`config.mk`:
```
export PLATFORM = ihp-sg13g2
export DESIGN_NAME = ghostbus_host_arbiter_flat
export DESIGN_NICKNAME = d
export VERILOG_FILES = /design/src/rtl/ghostbus_host_arbiter_pkg.sv /design/src/rtl/ghostbus_host_arbiter_if.sv /design/src/rtl/ghostbus_rr_pick.sv /design/src/rtl/ghostbus_host_arbiter.sv /design/src/flat_wrapper.sv
export SDC_FILE = /design/constraint.sdc
export NUM_CORES = 1
export LEC_CHECK = 0
export ABC_AREA = 1
export BUFFER_PORTS_ARGS = -buffer_cell sg13g2_buf_4
export CAP_MARGIN = 15
export CORE_ASPECT_RATIO = 1.4
export CORE_MARGIN = 18
export CORE_UTILIZATION = 50
export CTS_BUF_LIST = sg13g2_buf_4
export CTS_CLUSTER_DIAMETER = 30
export DETAILED_ROUTE_END_ITERATION = 6
export GPL_TIMING_DRIVEN = 0
export MAX_ROUTING_LAYER = Metal4
export PLACE_DENSITY_LB_ADDON = 0.12
export SLEW_MARGIN = 30
export SYNTH_ARGS = -nofsm -noshare
export SYNTH_HDL_FRONTEND = slang
export SYNTH_SLANG_ARGS = --single-unit
export TNS_END_PERCENT = 30
```
`constraint.sdc`:
```
create_clock -name clk -period 1.4 [get_ports clk]
set_clock_uncertainty 0.1 [all_clocks]
set_input_delay 0.14 -clock clk [delete_from_list [all_inputs] [get_ports clk]]
set_output_delay 0.14 -clock clk [all_outputs]
set_load 0.02 [all_outputs]
```
`src/rtl/ghostbus_host_arbiter_pkg.sv`:
```
// Shared types and constants for the ghostbus two-master host arbiter.
// The optional GHOSTBUS_ARB_FIXED_PRIO_EN macro is consumed by ghostbus_rr_pick.
package ghostbus_host_arbiter_pkg;

  typedef enum logic [1:0] {
    ST_IDLE  = 2'd0,
    ST_ISSUE = 2'd1,
    ST_WAIT  = 2'd2,
    ST_DONE  = 2'd3
  } state_e;

  // Wide enough to hold the largest legal read latency.
  localparam int LAT_W  = 4;
  localparam int RL_MIN = 1;
  localparam int RL_MAX = 15;

  function automatic int clamp_rl(input int rl);
    if (rl < RL_MIN) return RL_MIN;
    if (rl > RL_MAX) return RL_MAX;
    return rl;
  endfunction

endpackage

```
`src/rtl/ghostbus_host_arbiter_if.sv`:
```
// Single-beat host request/response port; one instance per bus master.
// master = the requesting bridge, slave = the arbiter side.
interface ghostbus_host_arbiter_if #(
  parameter int AW = 24,
  parameter int DW = 32
) ();

  logic          req;
  logic          we;
  logic [AW-1:0] addr;
  logic [DW-1:0] wdata;
  logic [DW-1:0] rdata;
  logic          ack;

  modport master (output req, we, addr, wdata, input rdata, ack);
  modport slave  (input req, we, addr, wdata, output rdata, ack);

endinterface

```
`src/rtl/ghostbus_rr_pick.sv`:
```
// Two-way request picker producing a one-hot grant while enabled.
// Define GHOSTBUS_ARB_FIXED_PRIO_EN for fixed priority (master 0 wins ties).
module ghostbus_rr_pick (
  input  logic [1:0] req,
  input  logic       last,
  input  logic       en,
  output logic [1:0] grant
);

`ifdef GHOSTBUS_ARB_FIXED_PRIO_EN
  logic unused_last;
  assign unused_last = last;

  always_comb begin
    grant = 2'b00;
    if (en) begin
      if (req[0])      grant = 2'b01;
      else if (req[1]) grant = 2'b10;
    end
  end
`else
  // On a tie the master that did not win last time gets the bus.
  always_comb begin
    grant = 2'b00;
    if (en) begin
      case (req)
        2'b01:   grant = 2'b01;
        2'b10:   grant = 2'b10;
        2'b11:   grant = last ? 2'b01 : 2'b10;
        default: grant = 2'b00;
      endcase
    end
  end
`endif

endmodule

```
`src/rtl/ghostbus_host_arbiter.sv`:
```
// Serialises single-beat requests from two masters onto one ghostbus host port.
// Tie policy is round-robin unless GHOSTBUS_ARB_FIXED_PRIO_EN is defined.
module ghostbus_host_arbiter
  import ghostbus_host_arbiter_pkg::*;
#(
  parameter int AW = 24,
  parameter int DW = 32,
  parameter int RL = 1
) (
  input  logic                    clk,
  input  logic                    rst_n,
  ghostbus_host_arbiter_if.slave  h0,
  ghostbus_host_arbiter_if.slave  h1,
  output logic [AW-1:0]           gb_addr,
  output logic [DW-1:0]           gb_dout,
  output logic                    gb_we,
  output logic                    gb_re,
  input  logic [DW-1:0]           gb_din,
  output logic                    busy,
  output logic [1:0]              gnt
);

  localparam int              RL_C  = clamp_rl(RL);
  localparam logic [LAT_W-1:0] RL_LD = LAT_W'(RL_C);

  state_e           state_q, state_d;
  logic [LAT_W-1:0] cnt_q, cnt_d;
  logic             last_q, last_d;
  logic             we_q, we_d;
  logic [1:0]       gnt_q, gnt_d;
  logic [AW-1:0]    addr_q, addr_d;
  logic [DW-1:0]    dout_q, dout_d;
  logic             gb_we_q, gb_we_d;
  logic             gb_re_q, gb_re_d;
  logic             busy_q, busy_d;
  logic [1:0]       ack_q, ack_d;
  logic [DW-1:0]    rdata0_q, rdata0_d;
  logic [DW-1:0]    rdata1_q, rdata1_d;
  logic [1:0]       pick;

  ghostbus_rr_pick u_pick (
    .req   ({h1.req, h0.req}),
    .last  (last_q),
    .en    (state_q == ST_IDLE),
    .grant (pick)
  );

  // State register.
  always_ff @(posedge clk or negedge rst_n) begin
    if (!rst_n) begin
      state_q <= ST_IDLE;
      cnt_q   <= '0;
    end else begin
      // NOTE: non-blocking so every flop samples the pre-edge values of the others.
      state_q <= state_d;
      cnt_q   <= cnt_d;
    end
  end

  // Next-state logic.
  always_comb begin
    // NOTE: defaults first so no path leaves a variable unassigned (no latches).
    state_d = state_q;
    cnt_d   = cnt_q;
    unique case (state_q)
      ST_IDLE:  if (pick != 2'b00) state_d = ST_ISSUE;
      ST_ISSUE: begin
        if (we_q) begin
          state_d = ST_IDLE;
        end else begin
          state_d = ST_WAIT;
          cnt_d   = RL_LD;
        end
      end
      ST_WAIT: begin
        cnt_d = cnt_q - LAT_W'(1);
        if (cnt_q == LAT_W'(1)) state_d = ST_DONE;
      end
      ST_DONE:  state_d = ST_IDLE;
      default:  state_d = ST_IDLE;
    endcase
  end

  // Output logic: next values of the registered outputs.
  always_comb begin
    addr_d   = addr_q;
    dout_d   = dout_q;
    we_d     = we_q;
    last_d   = last_q;
    gnt_d    = gnt_q;
    rdata0_d = rdata0_q;
    rdata1_d = rdata1_q;
    gb_we_d  = 1'b0;
    gb_re_d  = 1'b0;
    ack_d    = 2'b00;
    busy_d   = (state_d != ST_IDLE);
    unique case (state_q)
      ST_IDLE: begin
        if (pick != 2'b00) begin
          addr_d  = pick[1] ? h1.addr  : h0.addr;
          dout_d  = pick[1] ? h1.wdata : h0.wdata;
          we_d    = pick[1] ? h1.we    : h0.we;
          gnt_d   = pick;
          last_d  = pick[1];
          gb_we_d = we_d;
          gb_re_d = !we_d;
          // A write completes in its single strobe cycle.
          ack_d   = we_d ? pick : 2'b00;
        end
      end
      ST_ISSUE: if (we_q) gnt_d = 2'b00;
      ST_WAIT: begin
        if (cnt_q == LAT_W'(1)) begin
          ack_d = gnt_q;
          if (gnt_q[0]) rdata0_d = gb_din;
          if (gnt_q[1]) rdata1_d = gb_din;
        end
      end
      ST_DONE:  gnt_d = 2'b00;
      default:  gnt_d = 2'b00;
    endcase
  end

  always_ff @(posedge clk or negedge rst_n) begin
    if (!rst_n) begin
      addr_q   <= '0;
      dout_q   <= '0;
      we_q     <= 1'b0;
      last_q   <= 1'b1;
      gnt_q    <= 2'b00;
      gb_we_q  <= 1'b0;
      gb_re_q  <= 1'b0;
      busy_q   <= 1'b0;
      ack_q    <= 2'b00;
      rdata0_q <= '0;
      rdata1_q <= '0;
    end else begin
      addr_q   <= addr_d;
      dout_q   <= dout_d;
      we_q     <= we_d;
      last_q   <= last_d;
      gnt_q    <= gnt_d;
      gb_we_q  <= gb_we_d;
      gb_re_q  <= gb_re_d;
      busy_q   <= busy_d;
      ack_q    <= ack_d;
      rdata0_q <= rdata0_d;
      rdata1_q <= rdata1_d;
    end
  end

  assign gb_addr  = addr_q;
  assign gb_dout  = dout_q;
  assign gb_we    = gb_we_q;
  assign gb_re    = gb_re_q;
  assign busy     = busy_q;
  assign gnt      = gnt_q;
  assign h0.ack   = ack_q[0];
  assign h1.ack   = ack_q[1];
  assign h0.rdata = rdata0_q;
  assign h1.rdata = rdata1_q;

endmodule

```
`src/flat_wrapper.sv`:
```
// flat-port wrapper written by rule: the top's interface ports become plain ports
module ghostbus_host_arbiter_flat import ghostbus_host_arbiter_pkg::*;
#(
  parameter int AW = 24,
  parameter int DW = 32,
  parameter int RL = 1
)
  (clk, rst_n, gb_addr, gb_dout, gb_we, gb_re, gb_din, busy, gnt, h0_req, h0_we, h0_addr, h0_wdata, h0_rdata, h0_ack, h1_req, h1_we, h1_addr, h1_wdata, h1_rdata, h1_ack);
  ghostbus_host_arbiter_if #(.AW(AW), .DW(DW)) h0_i ();
  ghostbus_host_arbiter_if #(.AW(AW), .DW(DW)) h1_i ();
  input  logic clk;
  input  logic rst_n;
  output logic [AW-1:0] gb_addr;
  output logic [DW-1:0] gb_dout;
  output logic gb_we;
  output logic gb_re;
  input  logic [DW-1:0] gb_din;
  output logic busy;
  output logic [1:0] gnt;
  input wire logic [$bits(h0_i.req)-1:0] h0_req;
  input wire logic [$bits(h0_i.we)-1:0] h0_we;
  input wire logic [$bits(h0_i.addr)-1:0] h0_addr;
  input wire logic [$bits(h0_i.wdata)-1:0] h0_wdata;
  output wire logic [$bits(h0_i.rdata)-1:0] h0_rdata;
  output wire logic [$bits(h0_i.ack)-1:0] h0_ack;
  input wire logic [$bits(h1_i.req)-1:0] h1_req;
  input wire logic [$bits(h1_i.we)-1:0] h1_we;
  input wire logic [$bits(h1_i.addr)-1:0] h1_addr;
  input wire logic [$bits(h1_i.wdata)-1:0] h1_wdata;
  output wire logic [$bits(h1_i.rdata)-1:0] h1_rdata;
  output wire logic [$bits(h1_i.ack)-1:0] h1_ack;
  assign h0_i.req = h0_req;
  assign h0_i.we = h0_we;
  assign h0_i.addr = h0_addr;
  assign h0_i.wdata = h0_wdata;
  assign h0_rdata = h0_i.rdata;
  assign h0_ack = h0_i.ack;
  assign h1_i.req = h1_req;
  assign h1_i.we = h1_we;
  assign h1_i.addr = h1_addr;
  assign h1_i.wdata = h1_wdata;
  assign h1_rdata = h1_i.rdata;
  assign h1_ack = h1_i.ack;
  ghostbus_host_arbiter #(.AW(AW), .DW(DW), .RL(RL)) u_core (.clk(clk), .rst_n(rst_n), .h0(h0_i), .h1(h1_i), .gb_addr(gb_addr), .gb_dout(gb_dout), .gb_we(gb_we), .gb_re(gb_re), .gb_din(gb_din), .busy(busy), .gnt(gnt));
endmodule
```
After elaboration in Yosys (flattened, before gate mapping) --
Cells that the tools add are included. Widths: inputs -> output; s select.
Storage, ports and cells: output and inout bits 127, memories kept 0, bits in read-only memories 0, bits in writable memories 0, bits in registers 135, bits in latches 0, bits of input ports 150
Operators by class: equality and inequality tests 10, mux-type cells 23, shift operators 0, div/mod/pow operators 0, bitwise logic cells 0, $add $sub $neg 1, magnitude comparators 0, reduce and logical (&&, ||, !) cells 11, multipliers 0
Operators with widths (number):
- $mux 32 | 1
- $mux 24 | 1
- $mux 2 | 10
- $pmux 2 s3 | 2
- $reduce_and 3->1 | 3
- $eq 2x2->1 const B | 4
- $pmux 2 s4 | 1
- $pmux 4 s2 | 1
- $reduce_bool 2->1 | 3
- $mux 1 | 5
- $eq 2x1->1 const B | 2
- $eq 4x1->1 const B | 1
- $mux 4 | 1
- $ne 2x1->1 const B | 2
- $pmux 2 s2 | 1
- $reduce_and 2->1 | 2
- $sub 4x1->4 const B | 1
- $reduce_bool 3->1 | 1
- $logic_not 2->1 | 1
- $ne 2x2->1 const B | 1
- $logic_not 1->1 | 1

Depth between registers and ports, before layout --
Gate-level depths: netlist of run 1.
depth after elaboration 7, mapped depth 10, depth with buffers taken out 7

By module --
From an unflattened synthesis of run 1, not the netlist that was laid out.
Unflattened totals: cell total of the unflattened synthesis 672, area, all modules 11311.0 µm²
By module, submodules not included:
- ghostbus_host_arbiter | seq. area each 6613.5 µm², times used 1, cells each 664, area an instance 11231.1 µm²
- ghostbus_rr_pick | seq. area each 0.0 µm², times used 1, cells each 8, area an instance 79.8 µm²

Worst setup path before layout of run 1 --
Ideal clock, no wire load.
kind reg2reg, start point register u_core.state_q[1], end point register u_core.dout_q[10], in the netlist u_core.gb_dout[10], arrival 800 ps, period minus slack after synthesis 1017 ps, stages on the path, launching flop included 9, path slack 383 ps, setup time 117 ps, path buffers 3, path through dfrbpq_1 > nor2_2 > nand3_1 > nand2_2 > buf_8 > buf_16 > buf_16 > nand3_1 > nand2_1
Between the ends: cells in the longest elaborated chain, start to end 4, elaborated cells on any way between the ends 5, those cells by class mux: 2; reduce/logical: 3
Ends and longest elaborated chain:
- start: declaration | RTL line ghostbus_host_arbiter.sv:26 | state_e state_q, state_d;
- start signal: assignment | RTL line ghostbus_host_arbiter.sv:55 | state_q <= state_d;
- $logic_not 2->1 * | RTL line ghostbus_host_arbiter.sv:44, ghostbus_host_arbiter.sv:97
- $mux 2 | RTL line ghostbus_rr_pick.sv:25 | if (en) begin
- $reduce_bool 2->1 | RTL line ghostbus_host_arbiter.sv:99 | if (pick != 2'b00) begin
- $reduce_and 2->1 (no source line)
- end signal: assignment | RTL line ghostbus_host_arbiter.sv:139 | dout_q <= dout_d;
- end: declaration | RTL line ghostbus_host_arbiter.sv:32 | logic [DW-1:0] dout_q, dout_d;
Mark *: on every way between the ends. The rest lies on a longest branch, timed or not. A chain may end at the register's enable or synchronous reset.

Worst setup path after layout of run 1 --
start point input port h1_req, end point register u_core.dout_q[7], in the netlist u_core.gb_dout[7]
Between the ends: cells in the longest elaborated chain, start to end 5, elaborated cells on any way between the ends 8, those cells by class eq/ne: 3; mux: 3; reduce/logical: 2
Ends and longest elaborated chain:
- start: declaration | RTL line flat_wrapper.sv:26 | input wire logic [$bits(h1_i.req)-1:0] h1_req;
- $eq 2x2->1 / $eq 2x1->1 (equally long branches) | RTL line ghostbus_rr_pick.sv:26 | case (req)
- $pmux 2 s3 * | RTL line ghostbus_rr_pick.sv:26
- $mux 2 * | RTL line ghostbus_rr_pick.sv:25
- $reduce_bool 2->1 | RTL line ghostbus_host_arbiter.sv:99
- $reduce_and 2->1 (no source line)
Marks and branches as above.

==> results of run 1 <==
[cell usage in the layout (no fill, tap or decap)]
| cell | instances |
|---|---|
| a21oi_1 | 2 |
| buf_1 | 74 |
| buf_16 | 3 |
| buf_2 | 36 |
| buf_4 | 348 |
| buf_8 | 14 |
| dfrbpq_1 | 132 |
| dfrbpq_2 | 3 |
| dlygate4sd2_1 | 2 |
| dlygate4sd3_1 | 147 |
| inv_1 | 128 |
| inv_2 | 2 |
| inv_4 | 1 |
| nand2_1 | 315 |
| nand2_2 | 5 |
| nand2b_1 | 2 |
| nand3_1 | 119 |
| nand4_1 | 65 |
| nor2_1 | 3 |
| nor2_2 | 1 |
| nor3_1 | 1 |
| nor3_2 | 2 |
| o21ai_1 | 3 |
[per-stage QoR]
| step | TNS (ns) | cell area (sq um) | setup WS (ns) | instances |
|---|---|---|---|---|
| final | 0 | 20400 | 0.0199 | 1408 |
| after global routing | -0.0530 | 20400 | -0.0210 | 1408 |
| after CTS | -0.0134 | 20200 | -0.0134 | 1400 |
| after detailed placement | -8.50 | 17000 | -0.303 | 1194 |
| after global placement | 0 | 16400 | 0.00978 | 1115 |
| after floorplan | 0 | 12400 | 0.383 | 839 |
[power breakdown]
group	switching (mW)	internal (mW)	total [mW]
Clock	1.06	1.29	2.36
Sequential	0.750	7.79	8.54
Combinational	4.37	3.89	8.26
[layout make-up]
type	count	area [sq um]
timing repair buffer	513	7250
buffer	62	851
clock buffer	49	711
sequential	135	6620
fill	822	4120
multi-input combinational	518	4270
inverter	124	684
clock inverter	7	38.1
[timing repair]
item / 4_1_cts / 5_1_grt
hold buffers: 149 / 0
pin swaps: 1 / 11
setup endpoints to repair: 82 / 79
setup buffers: 1 / 8
hold endpoints to repair: 127 / 0
gates resized for setup: 18 / 40
[worst max path at each step]
| stage | start | to | slack (ns) | cells past startpoint |
|---|---|---|---|---|
| floorplan | u_core.state_q[1]$_DFF_PN0_ | u_core.gb_dout[10]$_DFFE_PN0P_ | 0.38 | 8 |
| global placement | rst_n | u_core.h1.rdata[13]$_DFFE_PN0P_ | 0.01 | 1 |
| detailed placement | u_core.state_q[1]$_DFF_PN0_ | u_core.gb_dout[18]$_DFFE_PN0P_ | -0.30 | 10 |
| CTS | u_core.state_q[1]$_DFF_PN0_ | u_core.gb_dout[3]$_DFFE_PN0P_ | -0.01 | 11 |
| global route | h1_req | u_core.gb_dout[18]$_DFFE_PN0P_ | -0.02 | 11 |
| finish | h1_req | u_core.gb_dout[7]$_DFFE_PN0P_ | 0.02 | 11 |
[sequential cells by signal, summed over array words and instances (netlist names)]
signal           flops
u_core.gb_we         1
u_core.cnt_q         4
u_core.state_q       2
u_core.h1.rdata     32
u_core.we_q          1
u_core.gb_addr      24
u_core.gb_re         1
u_core.ack_q         2
u_core.gb_dout      32
u_core.h0.rdata     32
u_core.busy          1
u_core.last_q        1
u_core.gnt           2
[logic make-up (layout without fill, tap and decap cells)]
family	count (synthesis)	in the layout	share of synthesized area
AOI/OAI and AO/OA	5	5	0.00366
buffers and inverters	186	755	0.124
DFF	135	135	0.533
and+or+nand+nor	513	513	0.339
[routing by layer]
metal	vias up	global-route usage	wire length (um)
Metal1	3890	-	-
Metal4	0	0.0132	3420
Metal3	475	0.206	17300
Metal2	4023	0.397	21600
Metal5	-	-	0
==> results.py, run 1 <==
metrics = {
    "clock_tree": {
        "htree_levels": 5,
        "cts_buffer_depth": 3,
        "cts.sinks": 135,
        "numCtsBuffers": 49,
        "cts_tree": "done",
        "root_buffer": "buf_4",
        "insertion_delay_ns": 0.38,
        "clkTransAtPathRegs_ns": 0.05,
    },
    "synth": {
        "syn_avg_cell_area_sq_um": 14.8,
        "yosys-top-cells-area": "dfrbpq_1 53%, nand2_1 19%, nand3_1 8.7%",
        "ys_ff_latch": 135,
        "synth.distinct_cells": 20,
        "ys_seq_area_frac": 0.533,
        "yosysMostFrequentCell": "nand2_1",
        "synthFlopType": "dfrbpq_1",
        "yosysWarnings": 1,
        "synth_largest_area_cell": "dfrbpq_1",
        "netlist_top_cells_count": "318 x nand2_1, 135 x dfrbpq_1, 121 x inv_1",
        "syn_inst": 839,
        "synth_fp_nets": 989,
        "synth_top_area_frac": 0.533,
        "synth_area_sq_um": 12400,
    },
    "layout": {
        "area_growth_syn_to_layout_pct": 64.6,
        "antenna_cells": 0,
        "drive_above_1_share": 0.295,
        "fin_util": 0.832,
        "fin_nets": 1553,
    },
    "timing": {
        "fmax_mhz": 725,
        "fin_crit_ns": 1.38,
        "hold-worst-slack_ns": 0.0859,
        "rsz0062_at_grt": "yes",
        "setup_viol": 0,
        "slew_headroom": 0.899,
        "drv_fanout": 1,
        "tightest_slew_ns": 0.254,
        "slew_viol_final": 0,
        "period_share": 0.986,
        "hold_violations": 0,
    },
    "placed_design": {
        "port-buffer-count": 276,
        "dpl.hpwl_um": 26800,
        "gp_congestion": 0.744,
    },
    "worst_setup_path": {
        "critPathBufInv": 7,
        "crit_path_top_delay_cell": "dlygate4sd3_1",
        "regToRegSetupSlack_ns": 0.05,
        "start_kind": "input pin",
        "worstReg2RegEnd": "u_core.gb_dout[7]$_DFFE_PN0P_",
        "worstSetupEndpointType": "flop",
        "worst_ep_arrival_time_ns": 1.53,
        "crit_family": "buffers and inverters",
        "worstSetupPathType": "in2reg",
        "crit_fanout": 8,
        "worstReg2RegStart": "u_core.last_q$_DFFE_PN1P_",
        "slowest_delay_ns": 0.37,
        "reg2reg_depth": 9,
        "cp_cell_sequence": "dlygate4sd3_1, buf_4, inv_1, nor3_2, buf_2, buf_4, buf_2, buf_8, nand3_1, nand3_1, nand2_1",
        "required_ns": 1.55,
    },
    "grt": {
        "antenna_found_initial": 0,
        "grt_pass1_wl_um": 61800,
        "grtUsageTotal": 0.205,
        "grt_max_degree": 17,
        "globalRouteOverflowTotal": 0,
        "grt_pass1_vias": 8254,
    },
    "power": {
        "power_leakage_nw": 490,
        "peakVddDrop_mv": 17.6,
        "power_density_nw_per_um2": 938,
        "power_mw": 19.2,
    },
    "floorplanning": {
        "dieWidth_um": 169,
        "num_rows": 49,
        "tap_cells": 0,
        "core_sq_um": 24500,
        "dieArea_sq_um": 37600,
        "die_y_um": 222,
        "io_pins": 277,
        "start_util": 0.505,
    },
    "route": {
        "drt_wl_total_um": 42300,
        "firstDrtPassIters": 5,
        "via_count": 8388,
        "ant_nets": 0,
        "drc_errors": 0,
        "wire_per_inst_um": 30.0,
        "vias_per_cell": 5.96,
        "drt_iter0_drc": 693,
    },
    "status": {
        "violations": "max-fanout violations",
        "status": "finished, violations left",
    },
    "worst_hold_path": {
        "hold_path_class": "in2async",
    },
    "job": {
        "maxCapViolCount": 0,
    },
}
No activity file was read; power rests on OpenSTA's default activity.
==> inputs of run 2 (changes only) <==
Settings changed: GPL_TIMING_DRIVEN 0 to 1.
==> run 2 against run 1 <==
  * The run still ends with max-fanout violations unresolved
  * Final area fell by 3.0%
  * Critical path depth fell by 1
  * First-iteration DRC count fell by 30%
  * Via count fell by 7.6%
  * Global-route usage fell by 1.5 points
  * Core utilization fell by 2.5 points
  * Sequential cell count did not move
  * Setup slack improved by 0.071 ns
  * Clock power fell by 3%
  * Wire length fell by 11%
  * Combinational power fell by 13%
  * Cell count fell by 1.5%
  * Largest cell class unchanged
  * Highest routed layer unchanged
==> results.py, run 2 (synthesized netlist as in run 1, its figures left out) <==
metrics = {
    "floorplanning": {
        "dieArea_sq_um": 37600,
        "dieWidth_um": 169,
        "tap_cells": 0,
        "io_pins": 277,
        "die_y_um": 222,
        "start_util": 0.505,
        "core_sq_um": 24500,
        "num_rows": 49,
    },
    "worst_setup_path": {
        "worstReg2RegStart": "u_core.state_q[1]$_DFF_PN0_",
        "worst_ep_arrival_time_ns": 1.46,
        "start_kind": "input pin",
        "crit_fanout": 8,
        "cp_cell_sequence": "dlygate4sd3_1, buf_4, inv_1, nor3_2, buf_8, buf_2, buf_1, nand3_1, nand3_1, nand2_1",
        "crit_path_start": "h1_req",
        "cp_common_cell": "nand3_1",
        "slowest_delay_ns": 0.36,
        "required_ns": 1.55,
        "crit_path_top_delay_cell": "dlygate4sd3_1",
        "worstSetupEndpointType": "flop",
        "worstSetupPathType": "in2reg",
    },
    "timing": {
        "slew_headroom": 0.906,
        "period_share": 0.935,
        "drv_fanout": 1,
        "tightest_slew_ns": 0.235,
        "slew_viol_final": 0,
        "setup_tns_ns": 0,
        "setup_viol": 0,
        "rsz0062_at_grt": "no",
        "fmax_mhz": 764,
        "hold_violations": 0,
        "fin_crit_ns": 1.31,
    },
    "grt": {
        "antenna_found_initial": 0,
        "grt_pass1_wl_um": 58200,
        "grtUsageTotal": 0.190,
        "globalRouteOverflowTotal": 0,
        "grt_max_degree": 17,
        "grt_pass1_vias": 8057,
    },
    "power": {
        "peakVddDrop_mv": 13.1,
        "power_density_nw_per_um2": 911,
        "power_mw": 18.0,
        "power_leakage_nw": 509,
    },
    "layout": {
        "most-common-layout-cells": "329 x buf_4, 318 x nand2_1, 148 x dlygate4sd3_1",
        "drive_above_1_share": 0.260,
        "design_area_sq_um": 19800,
        "antenna_cells": 0,
        "fin_cells": 1387,
        "fin_nets": 1532,
        "final_common_cell": "buf_4",
        "area_growth_syn_to_layout_pct": 59.7,
    },
    "clock_tree": {
        "insertion_delay_ns": 0.37,
        "root_buffer": "buf_4",
        "cts.sinks": 135,
        "cts_tree": "done",
        "cts_buffer_depth": 3,
        "clkTransAtPathRegs_ns": 0.04,
        "htree_levels": 5,
        "numCtsBuffers": 49,
    },
    "route": {
        "vias_per_cell": 5.59,
        "drt_iter0_drc": 488,
        "drc_errors": 0,
        "wl_metal4_um": 2340,
        "via_count": 7751,
        "ant_nets": 0,
        "wire_per_inst_um": 27.2,
        "wl_metal2_um": 19300,
        "drt_wl_total_um": 37700,
        "firstDrtPassIters": 4,
        "wl_metal3_um": 16000,
    },
    "worst_hold_path": {
        "hold_path_class": "in2reg",
        "min_from": "h1_wdata[18]",
    },
    "placed_design": {
        "port-buffer-count": 276,
        "dp_cells": 1183,
        "place_area_sq_um": 16600,
        "gp_congestion": 0.734,
        "dpl.hpwl_um": 25100,
    },
    "status": {
        "status": "finished, violations left",
        "violations": "max-fanout violations",
    },
    "job": {
        "maxCapViolCount": 0,
    },
}
## run 2: cell type report
cell class | count | area, sq um
Clock buffer | 49 | 711
Clock inverter | 7 | 38.1
Fill cell | 887 | 4720
Inverter | 124 | 684
Multi-Input combinational cell | 518 | 4250
Sequential cell | 135 | 6610
Timing Repair Buffer | 554 | 7510
## run 2: final timing paths
path,endpoint,slack (ns),depth (start not counted)
hold reg to reg,u_core.h1.rdata[22]$_DFFE_PN0P_,0.19,2
setup reg to reg,u_core.gb_dout[12]$_DFFE_PN0P_,0.12,7
max in group asynchronous,u_core.h0.rdata[19]$_DFFE_PN0P_,0.46,4
setup / recovery,u_core.gb_dout[12]$_DFFE_PN0P_,0.09,10
min in group asynchronous,u_core.gb_dout[4]$_DFFE_PN0P_,0.28,2
hold / removal,u_core.gb_dout[18]$_DFFE_PN0P_,0.02,5
## run 2: critical path, delay by kind of cell
kind	cells	cell delay [ns]
buf+inv	6	0.93
simple gates	4	0.39
## run 2: per-layer routing
| layer | vias to the layer above | track usage | part of all wire |
|---|---|---|---|
| Metal2 | 3562 | 0.355 | 0.51 |
| Metal5 | - | - | 0 |
| Metal4 | 0 | 0.0130 | 0.062 |
| Metal1 | 3851 | - | - |
| Metal3 | 338 | 0.199 | 0.42 |
## run 2: repair_timing
| item | CTS | global route |
|---|---|---|
| hold buffers | 148 | 0 |
| setup endpoints to repair | 0 | 3 |
| setup buffers | 0 | 0 |
| hold endpoints to repair | 127 | 0 |
| resized for setup | 0 | 1 |
## run 2: through the flow
step                      setup WS (ns)  utilization  hold WS (ns)
final                            0.0909        0.807        0.0198
after global placement            0.181        0.678         0.179
after detailed placement          0.157        0.678         0.181
after global routing            0.00345        0.807       0.00306
after floorplan                   0.383            -         0.137
after CTS                        0.0833        0.807        0.0126
## run 2: power breakdown
| part | internal (mW) | switching [mW] |
|---|---|---|
| logic | 3.27 | 3.94 |
| registers | 7.79 | 0.742 |
| clock network | 1.29 | 1.01 |
| total | 12.4 | 5.69 |
==> inputs of run 3 (changes only) <==
Settings changed: ABC_AREA 1 to not set.
==> run 3 against run 2 <==
  * The run still ends with max-fanout violations unresolved
  * Non-clock buffer count is 57 lower
  * Wire length down 11%
  * Core utilization increased by 5.9 points
  * Clock power increased by 3%
  * Critical path type unchanged
  * Final area down 8.6%
  * Sequential cell count did not move
  * Synthesized cell count down 54%
  * Combinational power fell by 6.0%
==> results.py, run 3 <==
metrics = {
    "clock_tree": {
        "htree_levels": 5,
        "numCtsBuffers": 49,
        "insertion_delay_ns": 0.38,
        "cts.sinks": 135,
        "clkTransAtPathRegs_ns": 0.05,
        "cts_tree": "done",
        "root_buffer": "buf_4",
        "cts_buffer_depth": 3,
    },
    "placed_design": {
        "place_area_sq_um": 14800,
        "dpl.hpwl_um": 20700,
        "port-buffer-count": 276,
        "gp_congestion": 0.772,
    },
    "power": {
        "peakVddDrop_mv": 18.4,
        "p_int_mw": 13.0,
        "clkPwrFrac": 0.132,
        "seqPwrFrac": 0.488,
        "p_sw_mw": 4.84,
        "power_leakage_nw": 418,
        "power_frac_comb": 0.380,
        "switching_share": 0.271,
        "power_density_nw_per_um2": 986,
    },
    "route": {
        "drt_iter0_drc": 309,
        "wl_metal3_um": 14000,
        "wire_per_inst_um": 36.6,
        "drt_wl_total_um": 33400,
        "wl_metal4_um": 1150,
        "firstDrtPassIters": 4,
        "drc_errors": 0,
        "vias_per_cell": 5.82,
        "via_count": 5315,
        "top_layer": "Metal4",
        "wl_metal2_um": 18300,
        "ant_nets": 0,
    },
    "worst_setup_path": {
        "cp_cell_sequence": "dlygate4sd3_1, buf_4, o21ai_1, buf_4, buf_1, mux2_1",
        "crit_path_top_delay_cell": "dlygate4sd3_1",
        "reg2reg_depth": 7,
        "worstSetupPathType": "in2reg",
        "critPathBufInv": 4,
        "cp_common_cell": "buf_4",
        "slowest_delay_ns": 0.39,
        "cp.depth": 6,
        "crit_fanout": 7,
        "required_ns": 1.57,
        "crit_family": "buffers and inverters",
        "worstSetupEndpointType": "flop",
        "start_kind": "input pin",
        "worst_ep_arrival_time_ns": 1.54,
    },
    "synth": {
        "synth_fp_nets": 534,
        "synth_largest_area_cell": "dfrbpq_1",
        "synth-compound-area-share": 0.00764,
        "yosysMostFrequentCell": "mux2_1",
        "synth.distinct_cells": 22,
        "synthMuxAreaShare": 0.304,
        "synth_top_area_frac": 0.619,
        "synth_area_sq_um": 10700,
        "syn_avg_cell_area_sq_um": 27.8,
        "yosys.area_share.simple": 0.0297,
        "ys_seq_area_frac": 0.619,
        "synth_comb_area_leader": "multiplexers",
        "yosysWarnings": 1,
        "netlist_top_cells_count": "179 x mux2_1, 135 x dfrbpq_1, 10 x nand2_1",
        "synthFlopType": "dfrbpq_1",
        "syn_inst": 384,
        "synth_xor_area_frac": 0,
        "ys_ff_latch": 135,
        "yosys-top-cells-area": "dfrbpq_1 62%, mux2_1 30%, buf_8 1.8%",
    },
    "grt": {
        "antenna_found_initial": 0,
        "grt_pass1_vias": 5914,
        "globalRouteOverflowTotal": 0,
        "grtUsageTotal": 0.184,
        "grt_pass1_wl_um": 48900,
        "grt_max_degree": 17,
    },
    "layout": {
        "final_common_cell": "buf_4",
        "drive_above_1_share": 0.390,
        "design_area_sq_um": 18100,
        "area_growth_syn_to_layout_pct": 69.6,
        "fin_nets": 1058,
        "most-common-layout-cells": "334 x buf_4, 179 x mux2_1, 151 x dlygate4sd3_1",
        "antenna_cells": 0,
        "fin_util": 0.867,
    },
    "job": {
        "maxCapViolCount": 0,
    },
    "status": {
        "status": "finished, violations left",
        "violations": "max-fanout violations",
    },
    "floorplanning": {
        "core_sq_um": 20900,
        "dieArea_sq_um": 33300,
        "start_util": 0.511,
        "num_rows": 45,
        "dieWidth_um": 160,
        "io_pins": 277,
        "die_y_um": 209,
        "tap_cells": 0,
    },
    "worst_hold_path": {
        "hold_path_class": "reg2reg",
        "min_path_cells": 1,
    },
    "timing": {
        "tightest_slew_ns": 0.348,
        "setup_viol": 0,
        "slew_headroom": 0.861,
        "period_share": 0.980,
        "slew_viol_final": 0,
        "hold_violations": 0,
        "fin_crit_ns": 1.37,
        "rsz0062_at_grt": "no",
        "drv_fanout": 1,
        "fmax_mhz": 729,
    },
}
run 3: changes by cell type in the layout (fill, tap and decap cells not counted), moves of 5 or more:
cell / delta
buf_1: -59
buf_4: +5
inv_1: -119
mux2_1: +179
nand2_1: -308
nand3_1: -111
nand4_1: -64
run 3: cell families after synthesis:
kind of cell | count (synthesis)
compound gates | 9
buf+inv | 26
flops | 135
mux | 179
simple gates | 35
run 3: routing by layer:
| layer | global-route usage | vias up |
|---|---|---|
| Metal2 | 0.348 | 2629 |
| Metal1 | - | 2542 |
| Metal5 | - | - |
| Metal4 | 0.00684 | 0 |
| Metal3 | 0.195 | 144 |
run 3: final timing paths:
check | start | to | slack, ns
min reg2reg | u_core.gb_dout[16]$_DFFE_PN0P_ | u_core.gb_dout[16]$_DFFE_PN0P_ | 0.22
min | u_core.gb_dout[16]$_DFFE_PN0P_ | u_core.gb_dout[16]$_DFFE_PN0P_ | 0.22
max in group asynchronous | rst_n | u_core.h0.rdata[14]$_DFFE_PN0P_ | 0.40
max | h1_req | u_core.gb_dout[23]$_DFFE_PN0P_ | 0.03
max reg2reg | u_core.state_q[0]$_DFF_PN0_ | u_core.gb_dout[28]$_DFFE_PN0P_ | 0.08
min in group asynchronous | rst_n | u_core.cnt_q[2]$_DFFE_PN0P_ | 0.28
run 3: final cells by class:
type | instances | area, sq um
repair buffers | 497 | 7090
multi-input cells | 223 | 3650
clock inverters | 7 | 38.1
flip-flops and latches | 135 | 6620
clock buffers | 49 | 711
inverters | 2 | 10.9
fillers | 511 | 2790
run 3: per-stage QoR:
step / setup WS [ns] / power (mW) / setup TNS [ns] / instances / hold slack (ns)
floorplan: 0.249 / 11.8 / 0 / 384 / 0.137
global placement: 0.0697 / 14.8 / 0 / 703 / 0.192
detailed placement: -0.0118 / 14.9 / -0.0530 / 703 / 0.209
CTS: 0.0721 / 17.5 / 0 / 911 / 0.210
global route: 0.00273 / 18.5 / 0 / 913 / 0.193
finish: 0.0284 / 17.9 / 0 / 913 / 0.222
run 3: power by group through the flow:
stage / Clock, mW / Sequential [mW] / Combinational (mW)
after detailed placement: 0 / 8.66 / 6.24
after floorplan: 0 / 9.43 / 2.36
final: 2.36 / 8.72 / 6.78
after global routing: 2.56 / 8.85 / 7.10
after global placement: 0 / 8.63 / 6.13
after CTS: 2.32 / 8.63 / 6.54
run 3: worst register-to-register path, stage by stage (launching register included):
cell      delay [ns]
dfrbpq_1        0.20
nor2_2          0.11
nand3_1         0.14
buf_4           0.12
buf_2           0.12
buf_2           0.12
mux2_1          0.15
mux2_1          0.15
run 3: timing repair:
action,4_1_cts,5_1_grt
endpoints found under the setup margin,17,42
hold buffers,151,0
pin swaps,1,2
endpoints found under the hold margin,129,0
resized for setup,0,11
setup buffers,1,2
